`config.mk`:
```
export PLATFORM = ihp-sg13g2
export DESIGN_NAME = mem_arbiter
export DESIGN_NICKNAME = d
export VERILOG_FILES = /design/src/rtl/mem_arbiter.sv
export SDC_FILE = /design/constraint.sdc
export NUM_CORES = 1
export LEC_CHECK = 0
export BUFFER_PORTS_ARGS = -buffer_cell sg13g2_buf_2
export CAP_MARGIN = 5
export CORE_ASPECT_RATIO = 0.9
export CORE_MARGIN = 25
export CORE_UTILIZATION = 46
export DETAILED_ROUTE_END_ITERATION = 10
export PLACE_DENSITY_LB_ADDON = 0.12
export SETUP_SLACK_MARGIN = 0.05
export SLEW_MARGIN = 5
export SYNTH_ARGS = -nofsm -noshare
export SYNTH_HDL_FRONTEND = slang
export SYNTH_SLANG_ARGS = --single-unit
```
`constraint.sdc`:
```
create_clock -name clk -period 2.15 [get_ports clk]
set_input_delay 0.3225 -clock clk [delete_from_list [all_inputs] [get_ports clk]]
set_output_delay 0.3225 -clock clk [all_outputs]
set_load 0.02 [all_outputs]
```
`src/rtl/mem_arbiter.sv`:
```
// Two-port memory arbiter: CPU and loader share one single-ported memory.
// Round-robin tie break with a bounded locked-burst override for the loader.
module mem_arbiter #(
  parameter int ADDR_WIDTH = 13,
  parameter int DATA_WIDTH = 8,
  parameter int MAX_BURST  = 4
) (
  input  logic                  clk,
  input  logic                  rst,
  input  logic                  cpu_req,
  input  logic                  cpu_we,
  input  logic [ADDR_WIDTH-1:0] cpu_addr,
  input  logic [DATA_WIDTH-1:0] cpu_wdata,
  output logic                  cpu_ack,
  output logic [DATA_WIDTH-1:0] cpu_rdata,
  output logic                  cpu_stall,
  input  logic                  ld_req,
  input  logic                  ld_we,
  input  logic                  ld_lock,
  input  logic [ADDR_WIDTH-1:0] ld_addr,
  input  logic [DATA_WIDTH-1:0] ld_wdata,
  output logic                  ld_ack,
  output logic [DATA_WIDTH-1:0] ld_rdata,
  output logic [ADDR_WIDTH-1:0] mem_address,
  output logic [DATA_WIDTH-1:0] mem_write_data,
  output logic                  mem_read,
  output logic                  mem_write,
  input  logic [DATA_WIDTH-1:0] mem_read_data,
  output logic                  busy
);

  localparam int CW = $clog2(MAX_BURST + 1);
  localparam logic [CW-1:0] MAXB = CW'(MAX_BURST);

  typedef enum logic [2:0] {
    IDLE,
    GRANT_CPU,
    GRANT_LD,
    ACK_CPU,
    ACK_LD
  } state_t;

  state_t                state_q, state_d;
  logic                  last_q, last_d;
  logic [CW-1:0]         burst_q, burst_d;
  logic [DATA_WIDTH-1:0] cpu_rdata_q, cpu_rdata_d;
  logic [DATA_WIDTH-1:0] ld_rdata_q, ld_rdata_d;

  logic lock_win;
  logic tie_ld;
  logic grant_cpu;
  logic grant_ld;

  // last_q == 1 means the loader was granted most recently
  assign lock_win  = last_q & ld_lock & (burst_q < MAXB);
  assign tie_ld    = ~last_q | lock_win;
  assign grant_cpu = cpu_req & (~ld_req | ~tie_ld);
  assign grant_ld  = ld_req & (~cpu_req | tie_ld);

  always_comb begin
    state_d     = state_q;
    last_d      = last_q;
    burst_d     = burst_q;
    cpu_rdata_d = cpu_rdata_q;
    ld_rdata_d  = ld_rdata_q;
    unique case (state_q)
      IDLE: begin
        unique case (1'b1)
          grant_cpu: begin
            state_d = GRANT_CPU;
            last_d  = 1'b0;
            burst_d = '0;
          end
          grant_ld: begin
            state_d = GRANT_LD;
            last_d  = 1'b1;
            if (!ld_lock)
              burst_d = '0;
            else if (burst_q != MAXB)
              burst_d = burst_q + 1'b1;
          end
          default: state_d = IDLE;
        endcase
      end
      GRANT_CPU: begin
        state_d = ACK_CPU;
        if (!cpu_we) cpu_rdata_d = mem_read_data;
      end
      GRANT_LD: begin
        state_d = ACK_LD;
        if (!ld_we) ld_rdata_d = mem_read_data;
      end
      ACK_CPU: state_d = IDLE;
      ACK_LD:  state_d = IDLE;
      default: state_d = IDLE;
    endcase
  end

  always_ff @(posedge clk or negedge rst) begin
    if (!rst) begin
      state_q     <= IDLE;
      last_q      <= 1'b1;
      burst_q     <= '0;
      cpu_rdata_q <= '0;
      ld_rdata_q  <= '0;
    end else begin
      state_q     <= state_d;
      last_q      <= last_d;
      burst_q     <= burst_d;
      cpu_rdata_q <= cpu_rdata_d;
      ld_rdata_q  <= ld_rdata_d;
    end
  end

  // Strobes decode straight from the state flop so a reset kills them at once
  always_comb begin
    mem_address    = '0;
    mem_write_data = '0;
    mem_read       = 1'b0;
    mem_write      = 1'b0;
    unique case (state_q)
      GRANT_CPU: begin
        mem_address    = cpu_addr;
        mem_write_data = cpu_wdata;
        mem_write      = cpu_we;
        mem_read       = ~cpu_we;
      end
      GRANT_LD: begin
        mem_address    = ld_addr;
        mem_write_data = ld_wdata;
        mem_write      = ld_we;
        mem_read       = ~ld_we;
      end
      default: begin
        mem_address    = '0;
        mem_write_data = '0;
      end
    endcase
  end

  assign cpu_ack   = (state_q == ACK_CPU);
  assign ld_ack    = (state_q == ACK_LD);
  assign busy      = (state_q != IDLE);
  assign cpu_rdata = cpu_rdata_q;
  assign ld_rdata  = ld_rdata_q;
  assign cpu_stall = cpu_req & ~cpu_ack;

endmodule

```
==> metrics, run 1 <==
Clk pin slew, worst setup/hold paths=0.05 ns; RSZ-0062 raised after global routing=no; WS Path Type=flip-flop to output port; Rows=17; Yosys reg bits=23; reg2reg path depth=6; Syn Inst Count=131; Layout Skew=0.00398 ns; via/cell ratio=5.87; DR vias=1409; Initial DRC Count=85; Die Span Y=117 um; post-CTS setup repair buffer count=0; TritonCTS clock tree=done; leakage power=114 nW; final worst setup slack=0.509 ns; Placed Area=3160 um2; CTS max path bufs=2; post-route setup TNS=0 ns; Hold Crit Start=ld_req; final non-filler cell total=240; Post-Place Cells=234; Clk Latency, worst-skew pair=0.19 ns; I/O pin total=100; Final Critical Period=1.64 ns; Power Density=654 nW/um2; final WL=7520 um; Die X=124 um; GRT overflow=0; Avg Inst Size Synth=17.4 um2; post-synth top area cell=dfrbpq_1; max-slew violation count=0; post-CTS sizing=0; Num CTS Buffers=5; DRC violations left=0; fin area=3240 um2; crit end category=output port; Core Footprint=4720 um2; input/output buffers=99; normalized max-slew margin=0.903; Synth top area share=0.495; GRT Overall Usage=0.0699; Final Hold Violating Endpoints=0; HP Class=input pin to flip-flop; Post-Route Utilization=0.686; Die ar.=14500 um2; CP Max Fanout=8; Post-DP HPWL=6470 um; # Taps=0; max-fanout violation count=0; WL per Instance=31.3 um; Area Overhead vs Synth=42.3%; hold_ws=0.296 ns; Tcrit/Tclk final=0.763; layout cell share with drive strength beyond 1=0.450; Least-Margin Pin Slew=0.243 ns; outcome=finished clean; Starting Density=0.482; pin count of the biggest net entering global routing=9; antenna cells=0; DR pass1 iterations=4; TritonCTS Sinks=23; WP data required=1.83 ns; endpoints failing setup=0; initial antenna violation count=0; Synth Warn #=1; Power Total=2.12 mW; maxcap violations=0; register area share after synthesis=0.495; Worst Path Arrival=1.32 ns; origin of the critical flop-to-flop path=state_q[1]; synth top area cells=dfrbpq_1 (50%), mux2_1 (14%), a22oi_1 (11%); Distinct cells, synth=23; number of global-route vias before repair=1389; Post-CTS Hold Fix Bufs=0; Max VDD drop=4.15 mV; crit start category=flip-flop; Placement Setup Slack=0.749 ns; first-pass GRT wire length=10900 um; Post-Syn Area=2280 um2; Antenna Nets Post-Route=0; Hold Crit Depth=2; maximum clock rate=609 MHz; critical path launch point=state_q[1]; Syn Nets=188; htree depth=2; Clock Tree Root=buf_4; RD Place Congestion=0.544; nets=298
-- synthesized netlist by cell type --
library cell	number
nor3_2	2
buf_1	2
a22oi_1	23
nand2_1	1
nor2b_1	4
o21ai_1	5
and2_1	3
nor3_1	2
nand2b_1	5
nand3_1	2
nand3b_1	1
dfrbpq_1	23
nand4_1	1
nor2b_2	2
a21oi_1	4
inv_1	26
buf_2	2
mux2_1	17
buf_4	1
nor4_1	1
buf_8	2
or4_1	1
a21o_1	1
-- final timing paths --
kind                       slack (ns)           endpoint
setup / recovery                 0.51  mem_write_data[6]
hold / removal                   0.30             last_q
setup reg to reg                 0.81        ld_rdata[7]
hold reg to reg                  0.32        ld_rdata[5]
max in group asynchronous        1.32        ld_rdata[2]
min in group asynchronous        0.33        ld_rdata[0]
-- worst max-delay path, cell delays in order (launching register included) --
cell and delay, ns:
dfrbpq_1 0.23, nor2b_2 0.14, and2_1 0.12, buf_1 0.15, buf_1 0.20, a22oi_1 0.12, inv_1 0.06, buf_2 0.11
-- cell usage in the layout, fill, tap and decap left out --
cell,count
buf_1,11
mux2_1,17
nor2b_2,2
nor3_2,2
dfrbpq_1,23
buf_4,5
and2_1,3
a22oi_1,23
nor3_1,2
nand3_1,2
a21oi_1,4
o21ai_1,5
or4_1,1
nand3b_1,1
buf_2,99
nand4_1,1
nand2_1,1
a21o_1,1
nor2b_1,4
nand2b_1,5
nor4_1,1
inv_1,27
-- layer usage --
metal	routed length, um	part of all wire	track usage
Metal3	2360	0.31	0.0798
Metal4	382	0.051	0
Metal5	0	0	0
Metal2	4780	0.64	0.217
-- cell type report --
class | count | area, um2
inverter | 26 | 142
clock buffer | 5 | 72.6
fill | 238 | 1480
multi-input combinational | 75 | 913
timing repair buffer | 110 | 978
clock inverter | 1 | 5.44
sequential | 23 | 1130
-- power by group --
group / internal [mW] / total (mW) / switching (mW)
combinational: 0.432 / 0.984 / 0.552
sequential: 0.860 / 0.953 / 0.0923
clock: 0.0871 / 0.180 / 0.0923
total: 1.38 / 2.12 / 0.737
-- sequential cells by signal, indices dropped and copies added (netlist names) --
signal and count:
burst_q 3, cpu_rdata 8, last_q 1, ld_rdata 8
state_q 3
-- cell families after synthesis --
logic type | Yosys count | share of synthesized area
AOI/OAI and AO/OA | 33 | 0.151
buffers and inverters | 33 | 0.104
muxes | 17 | 0.136
and+or+nand+nor | 25 | 0.114
DFF | 23 | 0.495
Power figures use the tool's default switching activity.
==> run 2: changes to the inputs <==
--- a/config.mk
+++ b/config.mk
@@ -9,7 +9,7 @@
 export CAP_MARGIN = 5
 export CORE_ASPECT_RATIO = 0.9
 export CORE_MARGIN = 25
-export CORE_UTILIZATION = 46
+export CORE_UTILIZATION = 39
 export DETAILED_ROUTE_END_ITERATION = 10
 export PLACE_DENSITY_LB_ADDON = 0.12
 export SETUP_SLACK_MARGIN = 0.05
==> constraint.sdc (replaced) <==
create_clock -name clk -period 1.5 [get_ports clk]
set_input_delay 0.225 -clock clk [delete_from_list [all_inputs] [get_ports clk]]
set_output_delay 0.225 -clock clk [all_outputs]
set_load 0.02 [all_outputs]
==> run 2 against run 1 <==
Against the previous run:
- total power increased by 44%
- combinational power increased by 46%
- final cell count increased by 2.1%
- setup slack got worse by 0.35 ns
- register-to-register slack got worse by 0.54 ns
- critical path type unchanged
==> metrics, run 2 (synthesized netlist as in run 1, its figures left out) <==
outcome=finished clean; maxcap violations=0; Final Hold Violating Endpoints=0; GRT Overall Usage=0.0593; via/cell ratio=5.45; Least-Margin Pin Slew=0.241 ns; RD Place Congestion=0.639; nets=303; GRT overflow=0; hold_ws=0.207 ns; crit start category=flip-flop; I/O pin total=100; RSZ-0062 raised after global routing=no; first-pass GRT wire length=10400 um; Tcrit/Tclk final=0.896; htree depth=2; antenna cells=0; largest stage delay on the critical path=0.23 ns; initial antenna violation count=0; Worst setup endpoint=mem_write_data[7]; DR vias=1336; max-fanout violation count=0; TritonCTS clock tree=done; Die Span Y=122 um; normalized max-slew margin=0.904; FF-to-FF setup slack=0.27 ns; maximum clock rate=744 MHz; Power Density=930 nW/um2; Initial DRC Count=64; Placed Area=3170 um2; Num CTS Buffers=5; Post-DP HPWL=6320 um; CTS max path bufs=2; commonest non-fill, non-tap cell in the layout=buf_2; commonest non-fill, non-tap cells in the layout=buf_2 (101), inv_1 (27), a22oi_1 (23), dfrbpq_1 (23), mux2_1 (17); WP data required=1.27 ns; Die X=131 um; Antenna Nets Post-Route=0; worst path cell trace=nor2b_2, and2_1, buf_1, a22oi_1, inv_1, buf_2; TritonCTS Sinks=23; Fill cells=300; CP Max Fanout=7; final WL=7240 um; Max VDD drop=12.2 mV; endpoints failing setup=0; fin area=3280 um2; Final Critical Period=1.34 ns; WL per Instance=29.6 um; Clk Latency, worst-skew pair=0.19 ns; critical path launch point=state_q[1]; Hold Crit Depth=2; pin count of the biggest net entering global routing=9; critical path's slowest cell=dfrbpq_1; leakage power=154 nW; reg2reg path depth=5; Clk pin slew, worst setup/hold paths=0.04 ns; crit end category=output port; max-slew violation count=0; layout cell share with drive strength beyond 1=0.449; DR pass1 iterations=4; Clock Tree Root=buf_4; input/output buffers=99; Rows=18; Worst R2R End=ld_rdata[5]; Starting Density=0.420; Area Overhead vs Synth=44.0%; Post-Route Utilization=0.604; # Taps=0; origin of the critical flop-to-flop path=state_q[1]; post-route setup TNS=0 ns; Layout Skew=0.00257 ns; DRC violations left=0; number of global-route vias before repair=1414; WS Path Type=flip-flop to output port; Worst Path Arrival=1.12 ns; HP Class=input pin to flip-flop; Core Footprint=5420 um2; Die ar.=16000 um2
-- run 2: cell types whose count changed in the layout (fill, tap and decap cells not counted), sizes merged --
| cell | change |
|---|---|
| buf | +5 |
-- run 2: cell type report --
class                   count  area (um2)  share of cell area
clock buffers               5        72.6              0.0221
clock inverters             1        5.44             0.00166
flip-flops and latches     23        1130               0.344
inverters                  26         142              0.0432
repair buffers            115        1020               0.311
multi-input cells          75         913               0.279
-- run 2: what timing repair did --
item | CTS | global route
hold buffers | 0 | 0
gates resized for setup | 0 | 2
setup buffers | 0 | 4
endpoints found under the setup margin | 0 | 20
endpoints found under the hold margin | 0 | 0
-- run 2: through the flow --
step / total power, mW / instances / setup slack [ns]
3_5_place_dp: 2.79 / 235 / 0.283
3_3_place_gp: 2.76 / 235 / 0.363
2_1_floorplan: 2.22 / 131 / 0.468
5_1_grt: 3.22 / 245 / 0.0539
6_report: 3.05 / 245 / 0.157
4_1_cts: 3.05 / 241 / 0.103
-- run 2: critical path: cells and delay by family, from the launching register on --
kind | cells | cell delay, ns
compound gates | 1 | 0.10
buf+inv | 3 | 0.29
flops | 1 | 0.23
simple gates | 2 | 0.31
-- run 2: worst min-delay path by stage --
stage / end / start / slack, ns
global placement: cpu_rdata[3] / cpu_rdata[3] / 0.31
global route: ld_rdata[0] / rst / 0.22
CTS: last_q / ld_req / 0.20
floorplan: last_q / ld_req / 0.30
detailed placement: ld_rdata[1] / ld_rdata[1] / 0.31
finish: last_q / ld_req / 0.21
-- run 2: layer usage --
layer | vias up | GRT usage | wire, um
Metal1 | 700 | - | -
Metal2 | 618 | 0.146 | 3990
Metal3 | 18 | 0.0967 | 3200
Metal4 | 0 | 0 | 55
Metal5 | - | 0 | 0
-- run 2: where the power goes --
group          internal [mW]  switching, mW
Combinational          0.641          0.796
Clock                  0.125          0.125
Sequential              1.23          0.128
==> run 3: changes to the inputs <==
--- a/config.mk
+++ b/config.mk
@@ -11,7 +11,8 @@
 export CORE_MARGIN = 25
 export CORE_UTILIZATION = 39
 export DETAILED_ROUTE_END_ITERATION = 10
-export PLACE_DENSITY_LB_ADDON = 0.12
+export PLACE_DENSITY = 0.8
+export REMOVE_ABC_BUFFERS = 1
 export SETUP_SLACK_MARGIN = 0.05
 export SLEW_MARGIN = 5
 export SYNTH_ARGS = -nofsm -noshare
==> run 3 against run 2 <==
Against the previous run:
- critical endpoint is now mem_address[2]
- highest routed layer unchanged
- clock-buffer cell count did not move
- routed wire length fell by 4.2%
- global-route usage fell by 0.24 points
- non-clock buffer count did not move
==> metrics, run 3 (synthesized netlist as in run 1, its figures left out) <==
leakage power=157 nW; Power Internal=2.03 mW; HP Class=input pin to flip-flop; DRC violations left=0; Antenna Nets Post-Route=0; combinational power share=0.472; antenna cells=0; DR vias=1238; hold_ws=0.202 ns; sw frac=0.337; WP data required=1.27 ns; Tcrit/Tclk final=0.889; CTS max path bufs=2; commonest non-fill, non-tap cell in the layout=buf_2; Max VDD drop=7.94 mV; commonest non-fill, non-tap cells in the layout=buf_2 (105), inv_1 (27), a22oi_1 (23); sequential share of power=0.446; # Taps=0; critical path's slowest cell=dfrbpq_1; Worst Path Arrival=1.11 ns; GRT Overall Usage=0.0569; I/O pin total=100; maxcap violations=0; Die Span Y=122 um; maximum clock rate=750 MHz; RSZ-0062 raised after global routing=no; Rows=18; DR pass1 iterations=4; Metal2 Resource Use GR=0.100; Clk pin slew, worst setup/hold paths=0.04 ns; first-pass GRT wire length=9750 um; fin area=3300 um2; pin count of the biggest net entering global routing=9; endpoints failing setup=0; Post-DP HPWL=6020 um; final worst setup slack=0.166 ns; Power Total=3.06 mW; GRT busiest layer=Metal3; final WL=6940 um; Layout Skew=0.00299 ns; Metal3 usage=0.124; crit start category=flip-flop; Post-CTS Hold Fix Bufs=0; RD Place Congestion=0.629; post-route setup TNS=0 ns; Placement Setup Slack=0.289 ns; outcome=finished clean; Final Hold Violating Endpoints=0; normalized max-slew margin=0.903; htree depth=2; max-fanout violation count=0; TritonCTS clock tree=done; Die ar.=16000 um2; CP Max Fanout=8; Clk Latency, worst-skew pair=0.19 ns; Core Footprint=5420 um2; Least-Margin Pin Slew=0.244 ns; input/output buffers=99; number of global-route vias before repair=1365; worst path cell trace=nor2b_2, and2_2, buf_1, a22oi_1, inv_1, buf_2; clock power share=0.082; Die X=131 um; Final Critical Period=1.33 ns; via/cell ratio=5.05; Initial DRC Count=71; Fill cells=280; nets=303; crit end category=output port; initial antenna violation count=0; Psw=1.03 mW; Placed Area=3160 um2; TritonCTS Sinks=23; global routing Metal4 resource utilization=0; largest stage delay on the critical path=0.23 ns; WL per Instance=28.3 um; GRT overflow=0; Clock Tree Root=buf_4; layout cell share with drive strength beyond 1=0.478; Num CTS Buffers=5; Area Overhead vs Synth=45.2%; Starting Density=0.420; WS Path Type=flip-flop to output port; Power Density=926 nW/um2; max-slew violation count=0
run 3: worst paths after layout:
| check | start | end | slack [ns] | cells past startpoint |
|---|---|---|---|---|
| min in group asynchronous | rst | state_q[2] | 0.27 | 1 |
| max in group asynchronous | rst | burst_q[1] | 0.94 | 2 |
| worst max-delay path | state_q[1] | mem_address[2] | 0.17 | 6 |
| worst min register to register | ld_rdata[5] | ld_rdata[5] | 0.32 | 1 |
| worst max register to register | state_q[1] | ld_rdata[6] | 0.32 | 5 |
| worst min-delay path | ld_req | last_q | 0.20 | 2 |
run 3: critical path, delay by kind of cell (launching register included):
kind	cells	cell delay, ns
AND/OR/NAND/NOR	2	0.30
buffers and inverters	3	0.29
flip-flops	1	0.23
AO/OA/AOI/OAI	1	0.10
run 3: routing by layer:
metal	part of all wire	wire length (um)
Metal4	0.0035	24
Metal2	0.39	2720
Metal3	0.60	4200
Metal5	0	0
run 3: area by class of cell:
| cell class | instances | area, um2 | share of cell area |
|---|---|---|---|
| clock buffers | 5 | 72.6 | 0.0220 |
| clock inverters | 1 | 5.44 | 0.00165 |
| multi-input cells | 75 | 914 | 0.277 |
| repair buffers | 115 | 1040 | 0.315 |
| flip-flops and latches | 23 | 1130 | 0.342 |
| inverters | 26 | 142 | 0.0428 |
run 3: power by group through the flow:
stage / clock [mW] / sequential [mW] / combinational, mW
5_1_grt: 0.281 / 1.38 / 1.56
2_1_floorplan: 0 / 1.47 / 0.689
4_1_cts: 0.256 / 1.36 / 1.41
3_5_place_dp: 0 / 1.37 / 1.41
6_report: 0.251 / 1.36 / 1.44
3_3_place_gp: 0 / 1.37 / 1.38
run 3: metrics by stage:
stage | utilization | instances
2_1_floorplan | - | 124
3_3_place_gp | 0.583 | 234
3_5_place_dp | 0.583 | 234
4_1_cts | 0.598 | 240
5_1_grt | 0.609 | 245
6_report | 0.609 | 245
run 3: what timing repair did:
action,4_1_cts,5_1_grt
setup endpoints to repair,0,18
gates resized for setup,0,9
setup buffers,0,5
